`config.mk`:
```
export PLATFORM = ihp-sg13g2
export DESIGN_NAME = phase_sweep
export DESIGN_NICKNAME = d
export VERILOG_FILES = /design/src/rtl/phase_pkg.sv /design/src/rtl/phase_wrap.sv /design/src/rtl/phase_sweep.sv
export SDC_FILE = /design/constraint.sdc
export NUM_CORES = 1
export LEC_CHECK = 0
export BUFFER_PORTS_ARGS = -buffer_cell sg13g2_buf_4
export CELL_PAD_IN_SITES_DETAIL_PLACEMENT = 2
export CELL_PAD_IN_SITES_GLOBAL_PLACEMENT = 2
export CORE_UTILIZATION = 42
export DETAILED_ROUTE_END_ITERATION = 10
export GPL_ROUTABILITY_DRIVEN = 0
export MAX_ROUTING_LAYER = Metal4
export PLACE_DENSITY = 0.84
export REMOVE_ABC_BUFFERS = 1
export SKIP_LAST_GASP = 1
export SLEW_MARGIN = 20
export SYNTH_ARGS = -nofsm -noshare
export SYNTH_HDL_FRONTEND = slang
export SYNTH_SLANG_ARGS = --single-unit
```
`constraint.sdc`:
```
create_clock -name clk -period 7.4 [get_ports clk]
set_clock_uncertainty 0.05 [all_clocks]
set_input_delay 0.37 -clock clk [delete_from_list [all_inputs] [get_ports clk]]
set_output_delay 0.37 -clock clk [all_outputs]
set_load 0.05 [all_outputs]
```
`src/rtl/phase_pkg.sv`:
```
// Shared constants and state encoding for the phase generators feeding the sincos CORDIC.
// Fixed-point pi values are derived from a 32-fraction-bit pi so any AW/PW up to 35 works.
package phase_pkg;

    typedef enum logic [1:0] {
        IDLE = 2'd0,
        RUN  = 2'd1,
        DONE = 2'd2
    } state_t;

    // floor(pi * 2^32)
    localparam longint PI_Q32 = 64'd13493037704;

    // floor(pi * 2^(w-3)) for a 1.2.(w-3) radian word
    function automatic longint pi_fx(input int w);
        return PI_Q32 >>> (35 - w);
    endfunction

    function automatic longint two_pi_fx(input int w);
        return 2 * pi_fx(w);
    endfunction

    function automatic longint pi_out(input int w);
        return pi_fx(w);
    endfunction

endpackage

```
`src/rtl/phase_wrap.sv`:
```
// Phase accumulator adder: a + b folded back into [-pi, pi) with one 2*pi correction.
// Inputs must satisfy |a| <= pi and |b| <= pi so a single correction is enough.
module phase_wrap
    import phase_pkg::*;
#(
    parameter int AW = 16
) (
    input  logic signed [AW-1:0] a,
    input  logic signed [AW-1:0] b,
    output logic signed [AW-1:0] y
);

    localparam longint PI_L  = pi_fx(AW);
    localparam longint TWO_L = two_pi_fx(AW);
    localparam logic signed [AW:0]   PI_X  = PI_L[AW:0];
    localparam logic signed [AW:0]   NPI_X = -PI_X;
    localparam logic signed [AW-1:0] TWO_W = TWO_L[AW-1:0];

    logic signed [AW:0] s;

    // The range decision needs the extra bit; the corrected sum itself fits AW bits,
    // so the correction is applied modulo 2^AW.
    always_comb begin
        s = {a[AW-1], a} + {b[AW-1], b};
        if (s >= PI_X)
            y = a + b - TWO_W;
        else if (s < NPI_X)
            y = a + b + TWO_W;
        else
            y = a + b;
    end

endmodule

```
`src/rtl/phase_sweep.sv`:
```
// Chirped phase sweep generator: emits wrapped 1.2.(PW-3) phase words with a valid strobe.
// The start edge itself emits sample 0, so the first valid appears the cycle after start.
module phase_sweep
    import phase_pkg::*;
#(
    parameter int PW = 8,
    parameter int AW = 16,
    parameter int CW = 16,
    parameter int DW = 8
) (
    input  logic                 clk,
    input  logic                 rst,
    input  logic                 start,
    input  logic                 stop,
    input  logic signed [AW-1:0] step,
    input  logic signed [AW-1:0] chirp,
    input  logic [CW-1:0]        count,
    input  logic [DW-1:0]        div,
    output logic signed [PW-1:0] phase,
    output logic                 phase_valid,
    output logic                 busy,
    output logic                 done
);

    localparam longint PI_L = pi_fx(AW);
    localparam longint PO_L = pi_out(PW);
    localparam logic signed [AW:0]   PI_X  = PI_L[AW:0];
    localparam logic signed [AW:0]   NPI_X = -PI_X;
    localparam logic signed [AW-1:0] PO_X  = PO_L[AW-1:0];
    localparam logic signed [AW-1:0] NPO_X = -PO_X;

    state_t state, state_nx;

    logic signed [AW-1:0] acc, cur_step, chirp_q;
    logic [CW-1:0]        count_q, smp;
    logic [DW-1:0]        div_q, divcnt;

    logic                 launch, tick, emit, last;
    logic signed [AW-1:0] src_acc, src_step, src_chirp, acc_nx, step_nx, sh;
    logic [CW-1:0]        src_smp, src_cnt, smp_nx;
    logic [DW-1:0]        src_div;
    logic signed [PW-1:0] phase_nx;

    function automatic logic signed [AW-1:0] clamp_step(input logic signed [AW:0] v);
        if (v > PI_X)
            return PI_X[AW-1:0];
        else if (v < NPI_X)
            return NPI_X[AW-1:0];
        else
            return v[AW-1:0];
    endfunction

    // A launch acts like a tick on freshly latched values, so one datapath serves both.
    always_comb begin
        launch    = (state == IDLE) && start && !stop && !done;
        tick      = (state == RUN) && (divcnt == '0) && !stop;
        emit      = launch || tick;
        src_acc   = launch ? '0 : acc;
        src_step  = launch ? clamp_step({step[AW-1], step}) : cur_step;
        src_chirp = launch ? chirp : chirp_q;
        src_smp   = launch ? '0 : smp;
        src_cnt   = launch ? count : count_q;
        src_div   = launch ? div : div_q;
        smp_nx    = src_smp + 1'b1;
        last      = (src_cnt != '0) && (smp_nx == src_cnt);
        step_nx   = clamp_step({src_step[AW-1], src_step} + {src_chirp[AW-1], src_chirp});
        sh        = src_acc >>> (AW - PW);
        if (sh > PO_X)
            phase_nx = PO_X[PW-1:0];
        else if (sh < NPO_X)
            phase_nx = NPO_X[PW-1:0];
        else
            phase_nx = sh[PW-1:0];
    end

    phase_wrap #(.AW(AW)) u_wrap (
        .a (src_acc),
        .b (src_step),
        .y (acc_nx)
    );

    always_comb begin
        state_nx = state;
        case (state)
            IDLE:    if (launch) state_nx = last ? DONE : RUN;
            RUN: begin
                if (stop)
                    state_nx = IDLE;
                else if (tick && last)
                    state_nx = DONE;
            end
            DONE:    state_nx = IDLE;
            default: state_nx = IDLE;
        endcase
    end

    always_ff @(posedge clk) begin
        if (rst) begin
            state       <= IDLE;
            phase       <= '0;
            phase_valid <= 1'b0;
            busy        <= 1'b0;
            done        <= 1'b0;
            acc         <= '0;
            cur_step    <= '0;
            chirp_q     <= '0;
            count_q     <= '0;
            div_q       <= '0;
            smp         <= '0;
            divcnt      <= '0;
        end else begin
            state       <= state_nx;
            phase_valid <= emit;
            busy        <= (state_nx != IDLE);
            done        <= (state == DONE);
            if (launch) begin
                chirp_q <= chirp;
                count_q <= count;
                div_q   <= div;
            end
            if (emit) begin
                phase    <= phase_nx;
                acc      <= acc_nx;
                cur_step <= step_nx;
                smp      <= smp_nx;
                divcnt   <= src_div;
            end else if (state == RUN && !stop) begin
                divcnt   <= divcnt - 1'b1;
            end
        end
    end

endmodule

```
==> flow_summary.ini, run 1 <==
[die]
taps = 0
io_pins = 71
core_area_mm2 = 0.0391
die_y_um = 234
dieArea_mm2 = 0.0548
die_w_um = 234
num_rows = 52
initial_core_util_pct = 42.6

[timing]
worst_pin_slew_ns = 0.681
drv_fanout = 1
slew_viol_final = 0
setup_viol = 0
fin_setup_tns_ns = 0
finalHoldViolations = 0
rsz0062_at_grt = no
fin_crit_ns = 4.08
period_share_pct = 55.1
hold_slack_ns = 0.190
slew_headroom_pct = 72.8
max_freq_ghz = 0.245

[clock_tree]
clk_pin_slew_worst_paths_ns = 0.03
post-cts-setup-buffers = 0
cts_tree = done
ctsResizeCount = 0
cts_num_sinks = 109
cts-root-buf = buf_8
cts-buffers-inserted = 17
htree_num_levels = 4
cts.path.max_buffers = 2
clk_latency_ns = 0.30
cts_hold_buf = 0

[final_layout]
finish.instance_area_mm2 = 0.0188
most-common-layout-cells = nand2_1, nor2_1, a21oi_1
final_common_cell = nand2_1
drive_above_1_share_pct = 7.06
fill_cells = 2713
stdcell_count = 1444
diodes = 0
area_delta_synth_final_pct = 12.7
post-route-util_pct = 48.0
fin_nets = 1503

[global_routing]
grt_overflow_total = 0
grt_pass1_vias = 9878
track_usage_pct = 14.9
grt_max_degree = 17
antenna_found_initial = 0
grt_pass1_wl_um = 69100

[logic_synthesis]
synth.avg_cell_area_um2 = 12.9
synth-seq-area-share_pct = 32.1
synth.distinct_cells = 35
synthCells = 1293
synth-main-ff-cell = dfrbpq_1
yosys_warnings = 1
ys_seq_elements = 109
syn_area_mm2 = 0.0166

[run]
maxCapViolCount = 0

[critical_path]
slowest_delay_ns = 0.34
start_kind = flip-flop
cp-end-kind = flip-flop
slowest_stage = o21ai_1
worstPathRequired_ns = 7.53
critPathKind = reg2reg
path_max_fanout = 8
arrival_ns = 4.21
path_cells = nor2_1 -> nand3_1 -> buf_1 -> buf_1 -> buf_1 -> mux2_1 -> nor4_1 -> nor3_1 -> nor3_2 -> o21ai_1 -> a21oi_2 -> or4_1 -> a21oi_2 -> nand2_2 -> o21ai_1 -> a22oi_1 -> o21ai_1 -> nand3_1 -> a21o_1

[min_path]
hold_class = in2reg

[route]
drt_iter0_drc = 524
vias = 9216
avgRoutedWirePerCell_um = 30.8
wl_um = 44500
drtPass1Iterations = 4
drcViolationCount = 0
via_per_inst = 6.38
ant_nets = 0

[power_and_ir_drop]
power_density_mw_per_mm2 = 102
peakVddDrop_mv = 3.28
p_sw_uw = 545
pwr-share-clk_pct = 26.9
leakage_uw = 1.30
seqPwrFrac_pct = 46.8
intPower_uw = 1360
combPwrFrac_pct = 26.3
p_sw_share_pct = 28.5

[placement]
place_area_mm2 = 0.0180
placed_cells = 1424
dpl.hpwl_um = 36200
portBuffers = 70

[outcome]
status = finished with violations
violations = fanout limit
## flip-flops by register name, indices dropped and copies added (netlist names)
signal,cells
div_q,8
cur_step,16
phase,8
acc,16
chirp_q,16
busy,1
phase_valid,1
state,2
count_q,16
done,1
divcnt,8
smp,16
## final timing paths
check / from / slack (ns) / endpoint / cells past startpoint
max: state[0]$_SDFF_PP0_ / 3.32 / cur_step[8]$_SDFFE_PP0P_ / 19
min: count[6] / 0.19 / count_q[6]$_SDFF_PP0_ / 3
max reg2reg: state[0]$_SDFF_PP0_ / 3.32 / cur_step[8]$_SDFFE_PP0P_ / 19
min reg2reg: acc[1]$_SDFFE_PP0P_ / 0.24 / acc[1]$_SDFFE_PP0P_ / 2
## cell families (layout without fill, tap and decap cells)
kind of cell | after synthesis | after routing | synth area share [%]
other | 1 | 109 | 0.0436
XOR/XNOR | 89 | 89 | 7.76
AO/OA/AOI/OAI | 328 | 328 | 20.0
buffers and inverters | 161 | 204 | 7.19
multiplexers | 22 | 22 | 2.40
flip-flops | 109 | 109 | 32.1
AND/OR/NAND/NOR | 583 | 583 | 30.5
## per-layer routing
| layer | vias to the layer above | track usage (%) | wire length, um |
|---|---|---|---|
| Metal4 | 0 | 0.111 | 1130 |
| Metal2 | 4319 | 28.5 | 25100 |
| Metal5 | - | - | 0 |
| Metal3 | 144 | 15.9 | 18300 |
| Metal1 | 4753 | - | - |
## through the flow
step | power, uW | setup WS (ns)
3_3_place_gp | 1380 | 3.32
2_1_floorplan | 1230 | 1.58
3_5_place_dp | 1390 | 3.13
6_report | 1910 | 3.32
4_1_cts | 1920 | 3.33
5_1_grt | 2000 | 2.85
## final cells by class
cell class	instances	area, um2	share of cell area, %
multi-input combinational	1022	10100	53.8
clock inverter	3	16.3	0.0870
inverter	42	229	1.22
tie	109	791	4.21
clock buffer	17	749	3.99
timing repair buffer	142	1540	8.20
sequential	109	5340	28.5
## synthesized netlist by cell type (2+ instances only)
cell type / n / area share [%]
a21o_1: 20 / 1.5
a21oi_1: 123 / 6.7
a21oi_2: 5 / 0.44
a221oi_1: 34 / 3.0
a22oi_1: 43 / 2.8
and2_1: 59 / 3.2
and3_1: 15 / 1.1
and4_1: 3 / 0.26
buf_1: 93 / 4.1
buf_2: 17 / 0.93
buf_4: 8 / 0.70
dfrbpq_1: 109 / 32
inv_1: 42 / 1.4
mux2_1: 22 / 2.4
nand2_1: 161 / 7.0
nand2b_1: 19 / 1.0
nand3_1: 46 / 2.5
nand3b_1: 7 / 0.53
nand4_1: 20 / 1.3
nor2_1: 125 / 5.4
nor2_2: 4 / 0.26
nor2b_1: 13 / 0.71
nor3_1: 44 / 2.4
nor3_2: 3 / 0.29
nor4_1: 19 / 1.2
nor4_2: 2 / 0.26
o21ai_1: 103 / 5.6
or2_1: 24 / 1.3
or3_1: 9 / 0.69
or4_1: 9 / 0.78
xnor2_1: 60 / 5.2
xor2_1: 29 / 2.5
## critical path: cells and delay by family, from the launching register on
kind	cells	cell delay [ns]
muxes	1	0.26
AOI/OAI and AO/OA	7	1.50
and+or+nand+nor	8	1.41
DFF	1	0.20
buffers and inverters	3	0.51
## power by group through the flow
| stage | clock, uW | sequential (uW) | combinational (uW) |
|---|---|---|---|
| after detailed placement | 0 | 901 | 494 |
| after floorplan | 0 | 890 | 339 |
| after global routing | 543 | 898 | 557 |
| after global placement | 0 | 899 | 481 |
| final | 514 | 894 | 502 |
| after CTS | 524 | 894 | 499 |
Power figures use the tool's default switching activity.
==> run 2, diff against run 1 <==
Settings changed: CORE_UTILIZATION 42 to 35, PLACE_DENSITY 0.84 to 0.74.
Clock period 7.4 ns to 3.41 ns, I/O delays scaled along.
==> flow_summary.ini, run 2 (same netlist as run 1, synthesis figures left out) <==
[final_layout]
post-route-util_pct = 42.8
finish.instance_area_mm2 = 0.0201
area_delta_synth_final_pct = 20.5
diodes = 0
drive_above_1_share_pct = 8.58
most-common-layout-cells = nand2_1, buf_1, nor2_1
fin_nets = 1633
fill_cells = 3249
final_common_cell = nand2_1

[route]
ant_nets = 0
drcViolationCount = 0
drt_iter0_drc = 598
routed-wl-metal4_um = 1370
wl_um = 49400
highest_layer = Metal4
via_per_inst = 6.28
avgRoutedWirePerCell_um = 31.4
dr_wl_metal3_um = 20300
wl_metal2_um = 27700
drtPass1Iterations = 5
vias = 9883

[die]
taps = 0
io_pins = 71
num_rows = 57
core_area_mm2 = 0.0468
initial_core_util_pct = 35.5
die_y_um = 253
die_w_um = 253
dieArea_mm2 = 0.0641

[power_and_ir_drop]
p_sw_share_pct = 29.0
p_sw_uw = 1240
combPwrFrac_pct = 28.5
seqPwrFrac_pct = 45.3
peakVddDrop_mv = 6.99
pwr-share-clk_pct = 26.3
intPower_uw = 3040
leakage_uw = 1.73
power_density_mw_per_mm2 = 213

[global_routing]
grt_pass1_wl_um = 75300
grt_max_degree = 17
track_usage_pct = 13.9
grt_overflow_total = 0
antenna_found_initial = 0
grt_pass1_vias = 10500

[outcome]
violations = fanout limit
status = finished with violations

[critical_path]
worstPathRequired_ns = 3.52
worst-r2r-cell-count = 20
reg2reg_slack_ns = 0.26
crit_start = step[15]
critPathKind = in2reg
start_kind = primary input
path_max_fanout = 7
timing.rr.start = state[1]$_SDFF_PP0_
rr_endpoint = cur_step[12]$_SDFFE_PP0P_
cp-end-kind = flip-flop
arrival_ns = 3.27

[min_path]
hold_class = in2reg
hold-path-cell-count = 3
min_to = divcnt[3]$_SDFFE_PP0P_
worstHoldStart = div[3]

[placement]
dpl.hpwl_um = 39600
portBuffers = 70
place_area_mm2 = 0.0187

[timing]
period_share_pct = 92.9
setup_viol = 0
finalHoldViolations = 0
fin_crit_ns = 3.17
slew_viol_final = 0
rsz0062_at_grt = yes
slew_headroom_pct = 80.6
max_freq_ghz = 0.316
worst_pin_slew_ns = 0.487
drv_fanout = 1

[run]
maxCapViolCount = 0

[clock_tree]
cts_tree = done
cts-buffers-inserted = 17
clk_latency_ns = 0.31
htree_num_levels = 4
cts.path.max_buffers = 2
cts_num_sinks = 109
cts-root-buf = buf_8
clk_pin_slew_worst_paths_ns = 0.03
==> run 2: cell types whose count changed in the layout (fill, tap and decap cells not counted), sizes merged <==
cell / previous run / this run
buf: 159 / 268
dlygate4sd3: 0 / 21
==> run 2: what timing repair did <==
action,4_1_cts,5_1_grt
setup buffers,1,27
pin swaps,1,10
endpoints found under the setup margin,7,20
hold buffers,20,1
gates resized for setup,0,9
endpoints found under the hold margin,22,1
==> run 2: power groups by stage <==
| stage | registers [uW] | logic [uW] | clock network [uW] |
|---|---|---|---|
| finish | 1940 | 1220 | 1120 |
| global route | 1940 | 1350 | 1200 |
| CTS | 1940 | 1190 | 1150 |
| detailed placement | 1950 | 1170 | 0 |
| global placement | 1950 | 1130 | 0 |
| floorplan | 1930 | 735 | 0 |
==> run 2: layout make-up <==
class	instances	area, um2	share of cell area, %
clock inverter	3	16.3	0.0814
tie	109	791	3.94
multi-input combinational	1022	10200	50.6
clock buffer	17	749	3.74
inverter	42	229	1.14
sequential	109	5340	26.6
timing repair buffer	272	2780	13.9
==> run 2: worst max path at each step <==
stage,end,slack (ns),cells after the start
final,cur_step[12]$_SDFFE_PP0P_,0.24,21
after global routing,cur_step[5]$_SDFFE_PP0P_,-0.03,19
after CTS,cur_step[5]$_SDFFE_PP0P_,0.07,18
after detailed placement,cur_step[5]$_SDFFE_PP0P_,-0.09,19
after global placement,cur_step[11]$_SDFFE_PP0P_,0.05,19
after floorplan,cur_step[8]$_SDFFE_PP0P_,-2.39,14
==> run 2: layer usage <==
layer,vias up,GRT usage [%]
Metal1,5010,-
Metal2,4678,26.7
Metal3,195,14.7
Metal4,0,0.128
Metal5,-,-
==> run 2: worst max-delay path, stage by stage <==
cell and delay [ns]:
buf_4 0.08, inv_1 0.08, nor3_2 0.16, buf_1 0.16
buf_1 0.18, a221oi_1 0.18, buf_1 0.11, or3_1 0.15
and2_1 0.10, nor3_2 0.16, o21ai_1 0.10, buf_2 0.10
a21oi_2 0.15, o21ai_1 0.14, a221oi_1 0.20, xnor2_1 0.18
nand2_1 0.10, o21ai_1 0.18, nor3_1 0.11, or4_2 0.35
o21ai_1 0.14
==> run 2: stage by stage <==
step / setup WS, ns / instances / hold WS [ns] / TNS [ns] / power [uW]
6_report: 0.242 / 1574 / 0.0430 / 0 / 4280
5_1_grt: -0.0337 / 1574 / 0.00480 / -0.0993 / 4500
4_1_cts: 0.0704 / 1546 / 0.00115 / 0 / 4280
3_5_place_dp: -0.0906 / 1505 / 0.240 / -0.534 / 3120
3_3_place_gp: 0.0508 / 1505 / 0.230 / 0 / 3080
2_1_floorplan: -2.39 / 1282 / 0.173 / -94.75 / 2670
==> run 3, diff against run 2 <==
Settings changed: HOLD_SLACK_MARGIN set to 0.08, SKIP_CTS_REPAIR_TIMING set to 1.
==> flow_summary.ini, run 3 (same netlist as run 1, synthesis figures left out) <==
[final_layout]
drive_above_1_share_pct = 8.47
post-route-util_pct = 42.8
fill_cells = 3245
diodes = 0
most-common-layout-cells = nand2_1, buf_1, nor2_1
finish.instance_area_mm2 = 0.0201
area_delta_synth_final_pct = 20.5
final_common_cell = nand2_1
fin_nets = 1629

[route]
drtPass1Iterations = 5
drt_iter0_drc = 648
vias = 9847
avgRoutedWirePerCell_um = 31.5
via_per_inst = 6.27
drcViolationCount = 0
wl_um = 49400
ant_nets = 0

[die]
dieArea_mm2 = 0.0641
die_y_um = 253
initial_core_util_pct = 35.5
core_area_mm2 = 0.0468
taps = 0
die_w_um = 253
io_pins = 71
num_rows = 57

[global_routing]
grt_overflow_total = 0
track_usage_pct = 13.7
grt_pass1_wl_um = 74300
grt_max_degree = 17
antenna_found_initial = 0
grt_pass1_vias = 10400

[clock_tree]
cts_tree = done
cts_num_sinks = 109
cts-buffers-inserted = 17
clk_pin_slew_worst_paths_ns = 0.03
cts.path.max_buffers = 2
htree_num_levels = 4
clk_latency_ns = 0.32
cts-root-buf = buf_8

[power_and_ir_drop]
peakVddDrop_mv = 6.98
power_density_mw_per_mm2 = 213
leakage_uw = 1.73

[critical_path]
arrival_ns = 3.34
start_kind = flip-flop
worstPathRequired_ns = 3.52
cp-end-kind = flip-flop
path_max_fanout = 7
critPathKind = reg2reg

[timing]
hold_slack_ns = 0.104
setup_viol = 0
max_freq_ghz = 0.310
finalHoldViolations = 0
rsz0062_at_grt = yes
slew_headroom_pct = 81.2
slew_viol_final = 0
fin_crit_ns = 3.23
period_share_pct = 94.7
fin_setup_tns_ns = 0
worst_pin_slew_ns = 0.472
drv_fanout = 1

[outcome]
status = finished with violations
violations = fanout limit

[run]
maxCapViolCount = 0

[min_path]
hold_class = in2reg

[placement]
portBuffers = 70
place_area_mm2 = 0.0187
dpl.hpwl_um = 39600
==> run 3: cell types whose count changed in the layout (fill, tap and decap cells not counted), sizes merged <==
cell / previous run / this run
dlygate4sd3: 21 / 25
buf: 268 / 260
==> run 3: worst max-delay path: stages (launching register included) <==
cell and delay, ns:
dfrbpq_1 0.18, nor2_1 0.09, buf_1 0.14, and3_1 0.24, o21ai_1 0.17, buf_2 0.17
o21ai_1 0.25, buf_1 0.13, nor2_1 0.10, a22oi_1 0.14, o21ai_1 0.10, or4_1 0.25
a21oi_1 0.11, a21oi_2 0.06, a221oi_1 0.28, nor3_1 0.10, or4_2 0.35, o21ai_1 0.14
==> run 3: routing by layer <==
metal | global-route usage (%) | up-vias | routed length (um)
Metal2 | 26.2 | 4652 | 28000
Metal1 | - | 5005 | -
Metal3 | 14.6 | 190 | 20200
Metal4 | 0.135 | 0 | 1220
Metal5 | - | - | 0
==> run 3: metrics by stage <==
step / cells / worst slack (ns) / power [uW]
after floorplan: 1282 / -2.39 / 2670
after global placement: 1505 / 0.0508 / 3080
after detailed placement: 1505 / -0.0906 / 3120
after CTS: 1525 / -0.0394 / 4270
after global routing: 1570 / -0.0485 / 4500
final: 1570 / 0.181 / 4280
==> run 3: power breakdown <==
part           internal, uW  switching, uW  total (uW)
Combinational           472            743        1220
Clock                   707            415        1120
Sequential             1860           81.5        1940
==> run 3: layout make-up <==
type / instances / area (um2) / area share (%)
multi-input combinational: 1022 / 10200 / 50.6
timing repair buffer: 268 / 2790 / 13.9
inverter: 42 / 229 / 1.14
clock inverter: 3 / 16.3 / 0.0814
sequential: 109 / 5340 / 26.6
clock buffer: 17 / 749 / 3.73
tie: 109 / 791 / 3.94
==> run 3: final timing paths <==
kind,startpoint,end,slack (ns),cells past startpoint
setup reg to reg,done$_SDFF_PP0_,cur_step[12]$_SDFFE_PP0P_,0.18,17
hold / removal,div[0],div_q[0]$_SDFF_PP0_,0.10,3
setup / recovery,done$_SDFF_PP0_,cur_step[12]$_SDFFE_PP0P_,0.18,17
hold reg to reg,state[1]$_SDFF_PP0_,done$_SDFF_PP0_,0.25,2
